[config.mk]
export PLATFORM = asap7
export DESIGN_NAME = ahsqr_k4_isqrt
export DESIGN_NICKNAME = d
export VERILOG_FILES = /design/src/rtl/ahsqr_k4_isqrt.sv
export SDC_FILE = /design/constraint.sdc
export NUM_CORES = 1
export LEC_CHECK = 0
export BUFFER_PORTS_ARGS = -buffer_cell BUFx2_ASAP7_75t_R
export CAP_MARGIN = 20
export CORE_ASPECT_RATIO = 1.4
export CORE_MARGIN = 2.5
export CORE_UTILIZATION = 52
export CORNER = WC
export CTS_CLUSTER_DIAMETER = 20
export DETAILED_ROUTE_END_ITERATION = 8
export HOLD_SLACK_MARGIN = 6.0
export PLACE_DENSITY = 0.9
export SLEW_MARGIN = 20
export SYNTH_ARGS = -nofsm -noshare
export SYNTH_HDL_FRONTEND = slang
export SYNTH_SLANG_ARGS = --single-unit
[constraint.sdc]
# times in ps, capacitances in fF
create_clock -name clk -period 800 [get_ports clk]
set_input_delay 40 -clock clk [delete_from_list [all_inputs] [get_ports clk]]
set_output_delay 40 -clock clk [all_outputs]
set_load 0.5 [all_outputs]
[src/rtl/ahsqr_k4_isqrt.sv]
// Approximate hybrid integer square root, k=4: 16-bit radicand to 8-bit root.
// The upper root nibble is exact. The lower nibble is a shifted partial remainder.
module ahsqr_k4_isqrt (
  input  logic        clk,
  input  logic        rst,
  input  logic [15:0] R,
  output logic [7:0]  final_op
);

  logic [7:0] hi_byte;
  logic [7:0] lo_byte;
  logic       hi_zero;

  logic [7:0] sq_in;
  logic [3:0] sq_root;
  logic [5:0] sq_rem;
  logic [5:0] acc;

  logic [1:0] lead_pos;
  logic [8:0] t_ext;
  logic [8:0] t_shift;
  logic [3:0] q_low;
  logic [7:0] next_op;

  assign hi_byte = R[15:8];
  assign lo_byte = R[7:0];
  assign hi_zero = (hi_byte == 8'd0);

  // A single root unit is shared between the high byte and the low byte.
  assign sq_in = hi_zero ? lo_byte : hi_byte;

  // Restoring root, two radicand bits per step. The partial remainder stays below 32.
  always_comb begin
    acc     = '0;
    sq_root = '0;
    for (int unsigned i = 0; i < 4; i++) begin
      acc = {acc[3:0], sq_in[7 - 2*i -: 2]};
      if (acc >= {sq_root, 2'b01}) begin
        acc     = acc - {sq_root, 2'b01};
        sq_root = {sq_root[2:0], 1'b1};
      end else begin
        sq_root = {sq_root[2:0], 1'b0};
      end
    end
    sq_rem = acc;
  end

  always_comb begin
    if (sq_root[3])
      lead_pos = 2'd3;
    else if (sq_root[2])
      lead_pos = 2'd2;
    else if (sq_root[1])
      lead_pos = 2'd1;
    else
      lead_pos = 2'd0;
  end

  // The top bit of sq_rem is always zero. It is carried through so the saturation
  // compare sees the full value.
  assign t_ext   = {sq_rem, lo_byte[7:5]};
  assign t_shift = t_ext >> lead_pos;
  assign q_low   = (t_shift > 9'd15) ? 4'd15 : t_shift[3:0];

  assign next_op = hi_zero ? {4'd0, sq_root} : {sq_root, q_low};

  always_ff @(posedge clk or posedge rst) begin
    if (rst)
      final_op <= '0;
    else
      final_op <= next_op;
  end

endmodule

Yosys cells after proc, flatten, opt, wreduce, memory -nomap -nowiden
Cells that the tools add are included.

Logic and storage cells: 26. Input bits: 18. Flip-flop bits (word level): 8. Output and inout port bits: 8.

Mux-type cells: 14. Reductions and logical operators: 1. $lt $le $gt $ge: 5. $add $sub $neg: 4. Shift-type cells: 1.

Operators with widths (count): $mux 4 (4); $mux 8 (2); $gt 9x4->1 const B (1); $shr 9x2->9 (1); $logic_not 8->1 (1); $ge 6x3->1 (1); $ge 6x4->1 (1); $ge 6x5->1 (1); $mux 6 (1); $sub 6x5->6 (1); $mux 1 (5); $mux 2 (2); $sub 4x3->4 (1); $sub 4x4->4 (1); $sub 2x1->3 const B (1); $ge 2x1->1 const B (1).

Depth between registers and ports, before layout
Gate-level depths: netlist of run 1.

Depth after elaboration: 15. Gate-level depth with buffers: 17. Depth with buffers taken out: 15.

Worst setup path before layout of run 1
OpenSTA, ideal clock, no wires.

Path kind: input -> register. Start point: input port R[14]. End point: register final_op[3]. Setup time: 34.6 ps. Stages on the path: 16. Buffers on the path: 1. Arrival time: 755.9 ps. Required time: 765.4 ps. Path slack: 9.4 ps. Cells stage by stage: BUFx6f > OR4x2 > OR5x1 > OA21x2 > AO32x1 > AOI21x1 > OA21x2 > XNOR2x2 > INVx1 > FAx1 > INVx1 > AO31x2 > AO21x2 > XNOR2x1 > AO211x2 > OA31x2.

Cells in the longest elaborated chain, start to end: 15. Elaborated cells between the ends (all ways): 24. Classes of those cells: 4 x add/sub; 5 x order compare; 1 x shift; 13 x mux; 1 x reduce/logical.

RTL lines: from (decl) (RTL line 6) `input logic [15:0] R,`; branches (longest 14 deep; another with $gt 9x4->1); $mux 8 * (RTL line 65) `assign next_op = hi_zero ? {4'd0, sq_root} : {sq_root, q_low};`; net next_op[3] (RTL line 23) `logic [7:0] next_op;`; to (signal assigned) (RTL line 71) `final_op <= next_op;`; to (decl) (RTL line 7) `output logic [7:0] final_op`.

Mark *: on every way through the listed nets, which the timed path passes.

Final worst setup path of run 1
Start point: input port R[9]. End point: register final_op[0].

The elaborated chain is that of the path after synthesis.

==> results of run 1 <==
## kinds of logic (layout without fill, tap and decap cells)
| logic type | count (synthesis) | after routing |
|---|---|---|
| xor+xnor | 5 | 5 |
| simple gates | 69 | 69 |
| fa+ha+maj | 1 | 1 |
| buf+inv | 25 | 76 |
| compound gates | 61 | 61 |
| flops | 8 | 8 |
| other cells | 1 | 8 |
## area by class of cell
cell class | instances | area share (%)
Inverter | 23 | 3.90
Tie cell | 8 | 1.36
Multi-Input combinational cell | 136 | 62.1
Tap cell | 52 | 5.88
Timing Repair Buffer | 50 | 14.1
Sequential cell | 8 | 11.8
Clock buffer | 3 | 0.848
## final timing paths
kind / slack [ps] / cells past startpoint / endpoint / from
setup / recovery: 59 / 16 / final_op[0]$_DFF_PP0_ / R[9]
hold / removal: 29 / 3 / final_op[2]$_DFF_PP0_ / rst
max in group asynchronous: 742 / 3 / final_op[5]$_DFF_PP0_ / rst
min in group clk: 35 / 2 / final_op[7]$_DFF_PP0_ / R[15]
## per-stage QoR
stage               hold WS (ps)  setup slack [ps]  instances
finish                      28.8              58.8        280
global route                31.2              44.3        280
CTS                         30.0              63.3        280
detailed placement          69.2              6.75        276
global placement            68.3              15.2        276
floorplan                   38.0              9.42        177
## cells in the final DEF (no fill, tap or decap), types with 6 or more instances in the layout
| cell type | instances |
|---|---|
| NOR2x1 | 6 |
| BUFx2 | 53 |
| TIEHIx1 | 8 |
| AND2x2 | 20 |
| DFFASRHQNx1 | 8 |
| AO21x1 | 11 |
| NAND2x1 | 12 |
| OA21x2 | 9 |
| OA31x2 | 6 |
| INVx1 | 23 |
## power by group through the flow
stage                     registers [mW]  clock network, mW  logic [mW]
after floorplan                   0.0118                  0      0.0242
after global placement            0.0119                  0      0.0317
after detailed placement          0.0120                  0      0.0321
after CTS                         0.0118            0.00583      0.0322
after global routing              0.0119            0.00622      0.0336
final                             0.0118            0.00579      0.0322
## layer usage
layer / vias up / part of all wire, %
M1: 724 / -
M2: 938 / 29
M3: 94 / 58
M4: 14 / 11
M5: 0 / 2.5
M6: 0 / 0
M7: - / 0
## repair_timing
action,4_1_cts,5_1_grt
setup endpoints to repair,0,0
endpoints found under the hold margin,8,0
hold buffers,1,0
==> results by group, run 1 <==
Floorplan
  – Chip height: 12.4 microns
  – Die Width: 10.3 microns
  – Placeable Area: around 37 sq um
  – FP Rows: 26
  – Initial Utilization: approximately 55%
  – Ports: 26
  – DIE AREA: about 130 sq um

Clock tree
  – Clock Path Buffers: 2
  – Num Clock Sinks: 8
  – Clock-pin slew on the worst setup and hold paths: 23 ps
  – CTS H-tree lvls: 1
  – CTS tree: built
  – Root Buffer: BUFx2
  – Post-CTS Setup Bufs: 0
  – TritonCTS Buffers: 3
  – CTS resizes: 0

Logic synthesis
  – Most frequent cell after synthesis: INVx1
  – Simple-gate share of the synthesized area: about a third
  – Cell variety after synth: 42
  – Mapped Avg Cell Area: about 0.12 sq um
  – Adder-cell share of the synthesized area: 1.00%
  – Register bit total from synthesis: 8
  – Synth warn: 1
  – Synth top area share: between 10% and 20%
  – Most frequent cells after synthesis: INVx1, AND2x2, NAND2x1, AO21x1, OA21x2
  – Synth top area cells: DFFASRHQNx1, AND2x2, OA31x2
  – Compound-Gate Fraction of Synth Area: 40.5%
  – Syn Std Cell Area: 20.4 sq um
  – Post-synthesis async set-or-reset flop share: between 90% and 100%
  – Post-synth top flop: DFFASRHQNx1
  – Cells after Synth: 170
  – Synth area leader: DFFASRHQNx1
  – Xor and xnor area share after synthesis: under 10%
  – Sequential share of the synthesized area: about 15%
  – Main combinational cell family by area after synthesis: compound AO/OA/AOI/OAI gates

Pwr
  – Register share of total power: between 20% and 30%
  – P_sw: 0.0184 mW
  – Comb power frac: 64.7%
  – Internal Power: 0.0311 mW
  – Sw frac: between 30% and 40%
  – Clock network power share: between 10% and 20%
  – Maximum vdd drop: ~1100 uV
  – Leakage: 255 nW
  – PwrDens: about 1900 nW/um^2
  – Overall Power: about 0.050 mW

GRT
  – GR Overflow Total: 0
  – M4 Usage GRT: between 2 and 2.5%
  – Largest net degree at the start of global routing: 10
  – M3 GRT Util: a little under an eighth
  – Vias in the first global route: 1,720
  – First-pass GRT wire length: ~760 microns
  – Grt M2 use: 6.77%
  – GRT busiest layer: M3
  – Global Route Usage Sum: roughly 4.5%

STA
  – Final worst path period need: between 700 and 800 ps
  – Setup Viol. Count Final: 0
  – Setup_tns: 0 ps
  – Final Hold Vio Count: 0
  – Final period util: roughly 90%
  – Least-Margin Pin Slew: 96.1 ps
  – RSZ-0062 raised after global routing: false
  – FMAX: between 1000 and 1500 MHz
  – Rel. slew slack: around 70%
  – Fin. max-slew vios: 0

Finish
  – Post-layout util: 70.1%
  – Register area: roughly 3.0 sq um
  – Max reg flops: 8
  – Design Area, Final: about 26 sq um
  – Diodes inserted: 0
  – Area Overhead vs Synth: 26.4%
  – Nets: about 250
  – Share of layout cells above drive strength 1: 52.6%
  – Reg with most FFs: final_op
  – Biggest regs: final_op x8
  – Area of the multi-input gates: roughly 16 sq um
  – Filler instances: between 150 and 200

Routing
  – M2 wire length: ~140 microns
  – DRC: 0
  – Final ANT Viol Nets: 0
  – 1st-iter DRT viols: 56
  – Post-DR vias/cell: roughly 6.3
  – Vias: 1,770
  – WL M4: ~52 microns
  – WL final: 489 microns
  – M3 wire length: between 200 and 300 microns
  – DR pass1 iterations: 4
  – DR WL/cell: 1.75 microns

Setup path
  – Worst path max stage delay: 90 ps
  – WP data arrival: approximately 760 ps
  – Critical Path Slowest Stage Cell: OR4x2
  – Endpoint class of the critical path: flop
  – Critical Path Source Type: input port
  – Worst Path Buf+Inv: 3
  – Crit path max fanout: 5
  – Crit path required time: a little over 800 ps
  – Critical Path, Cell by Cell: BUFx2 > OR4x1 > OR4x2 > AND2x2 > AO32x1 > AOI21x1 > OA21x2 > XNOR2x2 > INVx1 > FAx1 > INVx1 > AO31x2 > AO21x2 > XNOR2x1 > AO211x2 > OA31x2
  – Most common cell on crit path: INVx1
  – CP top delay family: compound AO/OA/AOI/OAI gates
  – Setup CP Type: input port to flop

Hold path
  – Hold Path Class: input port to async pin

Outcome
  – Status: finished, final reports clean

Placement
  – Placer Congestion: between 0.5 and 0.6
  – PortBufs: 25
  – Post-detail-place hpwl: roughly 450 microns
  – Post-Place Cell Area: ~26 sq um

Job
  – Max_cap viols: 0
Power figures use the tool's default switching activity.
==> inputs of run 2 (changes only) <==
--- a/config.mk
+++ b/config.mk
@@ -9,12 +9,12 @@
 export CAP_MARGIN = 20
 export CORE_ASPECT_RATIO = 1.4
 export CORE_MARGIN = 2.5
-export CORE_UTILIZATION = 52
+export CORE_UTILIZATION = 57
 export CORNER = WC
 export CTS_CLUSTER_DIAMETER = 20
 export DETAILED_ROUTE_END_ITERATION = 8
 export HOLD_SLACK_MARGIN = 6.0
-export PLACE_DENSITY = 0.9
+export PLACE_DENSITY = 0.93
 export SLEW_MARGIN = 20
 export SYNTH_ARGS = -nofsm -noshare
 export SYNTH_HDL_FRONTEND = slang
==> constraint.sdc (replaced) <==
# times in ps, capacitances in fF
create_clock -name clk -period 840 [get_ports clk]
set_input_delay 42 -clock clk [delete_from_list [all_inputs] [get_ports clk]]
set_output_delay 42 -clock clk [all_outputs]
set_load 0.5 [all_outputs]
==> results by group, run 2 (synthesized netlist as in run 1, its figures left out) <==
Placement
  – Post-detail-place hpwl: 450 microns
  – Placer Congestion: 0.536
  – PortBufs: 25

Finish
  – Max reg flops: 8
  – Share of layout cells above drive strength 1: about 50%
  – Most frequent cells in the layout: BUFx2, INVx1, AND2x2
  – Diodes inserted: 0
  – Reg with most FFs: final_op
  – Register area: approximately 3.0 sq um
  – Post-layout util: about three quarters
  – Area Overhead vs Synth: 21.5%
  – Nets: 236
  – Most common cell after layout, fill and taps aside: BUFx2
  – Biggest regs: final_op x8
  – Area of the multi-input gates: approximately 16 sq um
  – Filler instances: ~200

GRT
  – Global Route Usage Sum: under 10%
  – Vias in the first global route: between 1,500 and 2,000
  – First-pass GRT wire length: 791 microns
  – Largest net degree at the start of global routing: 10
  – GR Overflow Total: 0

STA
  – Least-Margin Pin Slew: roughly 96 ps
  – Final worst path period need: between 700 and 800 ps
  – Rel. slew slack: approximately 70%
  – Setup_tns: 0 ps
  – Final Hold Vio Count: 0
  – Setup Viol. Count Final: 0
  – Fin. max-slew vios: 0
  – FMAX: 1280 MHz
  – RSZ-0062 raised after global routing: false
  – Final period util: 93.1%

Clock tree
  – CTS tree: built
  – CTS Hold Bufs: 0
  – Root Buffer: BUFx2
  – TritonCTS Buffers: 3
  – CTS resizes: 0
  – Num Clock Sinks: 8
  – CTS H-tree lvls: 1
  – Post-CTS Setup Bufs: 0
  – Clock-pin slew on the worst setup and hold paths: 22 ps
  – Clock Path Buffers: 2

Setup path
  – Setup CP Type: input port to flop
  – Endpoint class of the critical path: flop
  – WP data arrival: 804 ps
  – Critical Path Source Type: input port
  – Launch point of the worst path: R[15]
  – Crit path max fanout: 9
  – Crit path required time: between 800 and 900 ps

Floorplan
  – Ports: 26
  – FP Rows: 25
  – Chip height: roughly 12 microns
  – Placeable Area: 33.5 sq um
  – Initial Utilization: roughly 60%
  – Die Width: 10.1 microns
  – DIE AREA: between 100 and 150 sq um

Pwr
  – Leakage: ~240 nW
  – PwrDens: 1870 nW/um^2
  – Maximum vdd drop: about 880 uV

Routing
  – DRC: 0
  – Final ANT Viol Nets: 0
  – Vias: roughly 1,800
  – WL final: about 490 microns
  – 1st-iter DRT viols: between 60 and 70
  – DR pass1 iterations: 3
  – Post-DR vias/cell: between 6 and 7
  – DR WL/cell: 1.85 microns

Job
  – Max_cap viols: 0

Outcome
  – Status: finished, final reports clean

Hold path
  – Hold Path Class: input port to async pin
==> run 2: cell count changes in the layout (fill, tap and decap cells not counted) <==
cell | before | now
BUFx2 | 53 | 40
==> run 2: per-layer routing <==
layer | global-route usage, % | up-vias | wire length [microns]
M1 | - | 699 | -
M2 | 7.49 | 945 | 135
M3 | 12.1 | 102 | 284
M4 | 2.85 | 12 | 62
M5 | 0.883 | 0 | 8
M6 | 0 | 0 | 0
M7 | 0 | - | 0
==> run 2: cell type report <==
cell class                      count  share of cell area [%]
Multi-Input combinational cell    136                    64.6
Sequential cell                     8                    12.2
Timing Repair Buffer               37                    10.9
Tap cell                           50                    5.88
Inverter                           23                    4.06
Tie cell                            8                    1.41
Clock buffer                        3                   0.882
==> run 2: critical path, stage by stage <==
cell,delay [ps]
BUFx2,36
OR4x2,84
OR5x1,85
AND2x4,44
AO22x2,54
AOI21x1,32
OA21x2,41
XNOR2x2,56
INVx1,23
FAx1,37
INVx1,30
AO31x2,53
AO21x2,45
XNOR2x1,38
AO211x2,55
OA31x2,44
==> run 2: power breakdown <==
group	leakage, nW	internal [mW]	switching [mW]
Clock	2.83	0.00283	0.00263
Combinational	216	0.0153	0.0142
Sequential	22.0	0.0107	0.000518
==> run 2: worst paths after layout <==
path	slack, ps	endpoint	depth (start not counted)
max	58	final_op[0]$_DFF_PP0_	16
min	5	final_op[2]$_DFF_PP0_	2
max in group asynchronous	807	final_op[7]$_DFF_PP0_	2
min in group clk	46	final_op[7]$_DFF_PP0_	2
==> run 2: per-stage QoR <==
stage | worst slack, ps | hold slack, ps | power (mW) | cells | cell area (sq um)
finish | 57.8 | 5.23 | 0.0464 | 265 | 24.8
global route | 42.4 | 7.49 | 0.0482 | 265 | 24.8
CTS | 63.6 | 6.70 | 0.0465 | 265 | 24.8
detailed placement | 7.10 | 71.5 | 0.0411 | 262 | 24.6
global placement | 24.5 | 70.6 | 0.0405 | 262 | 24.6
floorplan | 47.4 | 40.0 | 0.0343 | 177 | 20.7
==> inputs of run 3 (changes only) <==
--- a/config.mk
+++ b/config.mk
@@ -11,11 +11,11 @@
 export CORE_MARGIN = 2.5
 export CORE_UTILIZATION = 57
 export CORNER = WC
+export CTS_BUF_LIST = BUFx16f_ASAP7_75t_R
 export CTS_CLUSTER_DIAMETER = 20
 export DETAILED_ROUTE_END_ITERATION = 8
 export HOLD_SLACK_MARGIN = 6.0
 export PLACE_DENSITY = 0.93
-export SLEW_MARGIN = 20
 export SYNTH_ARGS = -nofsm -noshare
 export SYNTH_HDL_FRONTEND = slang
 export SYNTH_SLANG_ARGS = --single-unit
==> results by group, run 3 (synthesized netlist as in run 1, its figures left out) <==
STA
  – Final Hold Vio Count: 0
  – Rel. slew slack: 70.0%
  – RSZ-0062 raised after global routing: false
  – Setup_tns: 0 ps
  – Setup Viol. Count Final: 0
  – Fin. max-slew vios: 0
  – Least-Margin Pin Slew: 96.0 ps
  – FMAX: roughly 1300 MHz
  – Final worst path period need: ~800 ps
  – Final period util: between 90 and 100%

Setup path
  – Crit path max fanout: 7
  – CP top delay family: compound AO/OA/AOI/OAI gates
  – Critical Path, Cell by Cell: BUFx2 > OR4x2 > OR5x1 > OA21x2 > AO32x1 > AOI21x1 > OA21x2 > XNOR2x2 > INVx1 > FAx1 > INVx1 > AO31x2 > AO21x2 > XNOR2x1 > AO211x2 > OA31x2
  – Crit path required time: approximately 850 ps
  – WP data arrival: approximately 800 ps
  – Endpoint class of the critical path: flop
  – Worst path max stage delay: 85 ps
  – Critical Path Source Type: input port
  – Worst Path Buf+Inv: 3
  – Setup CP Type: input port to flop
  – Critical Path Slowest Stage Cell: OR5x1

Floorplan
  – Ports: 26
  – DIE AREA: ~120 sq um
  – FP Rows: 25
  – Placeable Area: 33.5 sq um
  – Die Width: 10.1 microns
  – Chip height: 12.1 microns
  – Initial Utilization: 60.8%

Placement
  – PortBufs: 25
  – Post-detail-place hpwl: roughly 450 microns
  – Placer Congestion: around 0.54

Routing
  – 1st-iter DRT viols: 63
  – DRC: 0
  – DR WL/cell: about 1.9 microns
  – Final ANT Viol Nets: 0
  – DR pass1 iterations: 3
  – Vias: between 1,500 and 2,000
  – Post-DR vias/cell: between 6 and 7
  – WL final: approximately 500 microns

Finish
  – Most frequent cells in the layout: BUFx2, INVx1, AND2x2
  – Max reg flops: 8
  – Filler instances: just under 200
  – Area Overhead vs Synth: 25.2%
  – Most common cell after layout, fill and taps aside: BUFx2
  – Nets: 236
  – Share of layout cells above drive strength 1: between 40 and 50%
  – Biggest regs: final_op x8
  – Reg with most FFs: final_op
  – Area of the multi-input gates: approximately 16 sq um
  – Register area: just over 3 sq um
  – Diodes inserted: 0

Hold path
  – Hold Path Class: input port to async pin

Clock tree
  – CTS tree: built
  – CTS resizes: 0
  – CTS Hold Bufs: 0
  – Num Clock Sinks: 8
  – CTS H-tree lvls: 1
  – Clock Path Buffers: 2
  – TritonCTS Buffers: 3
  – Root Buffer: BUFx16f
  – Clock-pin slew on the worst setup and hold paths: about 10 ps
  – Post-CTS Setup Bufs: 0

GRT
  – First-pass GRT wire length: 804 microns
  – GR Overflow Total: 0
  – Largest net degree at the start of global routing: 10
  – Global Route Usage Sum: 5.03%
  – Vias in the first global route: 1,770

Pwr
  – Leakage: 260 nW
  – Maximum vdd drop: roughly 1800 uV
  – PwrDens: 2530 nW/um^2
  – Overall Power: around 0.065 mW

Job
  – Max_cap viols: 0

Outcome
  – Status: finished, final reports clean
## run 3: cell count changes in the layout (fill, tap and decap cells not counted)
cell	previous run	this run
BUFx16f	0	3
BUFx2	40	37
## run 3: layer usage
layer | vias up | global-route usage [%] | routed length (microns)
M7 | - | 0 | 0
M6 | 0 | 0 | 0
M5 | 0 | 1.01 | 9
M4 | 11 | 2.78 | 59
M3 | 97 | 12.3 | 286
M2 | 948 | 7.84 | 143
M1 | 699 | - | -
## run 3: how the worst max path moves through the flow
stage	cells after the start	start	slack [ps]	to
after CTS	16	R[15]	55	final_op[0]$_DFF_PP0_
final	16	R[15]	51	final_op[3]$_DFF_PP0_
after global routing	16	R[15]	31	final_op[0]$_DFF_PP0_
after global placement	16	R[14]	25	final_op[3]$_DFF_PP0_
after floorplan	16	R[14]	47	final_op[3]$_DFF_PP0_
after detailed placement	16	R[15]	7	final_op[3]$_DFF_PP0_
## run 3: layout make-up
cell class,count,share of cell area [%]
inverters,23,3.94
flip-flops and latches,8,11.9
repair buffers,37,10.6
multi-input cells,136,62.8
clock buffers,3,3.77
tie cells,8,1.37
well taps,50,5.71
## run 3: stage by stage
stage | hold slack (ps) | instance area [sq um] | worst slack, ps | std cells | utilization (%)
after global placement | 70.6 | 24.6 | 24.5 | 262 | 73.3
after CTS | 19.7 | 25.5 | 55.0 | 265 | 76.1
after detailed placement | 71.5 | 24.6 | 7.10 | 262 | 73.3
after floorplan | 40.0 | 20.7 | 47.4 | 177 | -
final | 18.9 | 25.5 | 50.7 | 265 | 76.1
after global routing | 22.3 | 25.5 | 30.8 | 265 | 76.1
## run 3: power breakdown
part           switching [mW]  total (mW)  internal, mW
Sequential           0.000516      0.0113        0.0107
Clock                 0.00431      0.0235        0.0192
Combinational          0.0142      0.0297        0.0153
Total                  0.0191      0.0646        0.0452
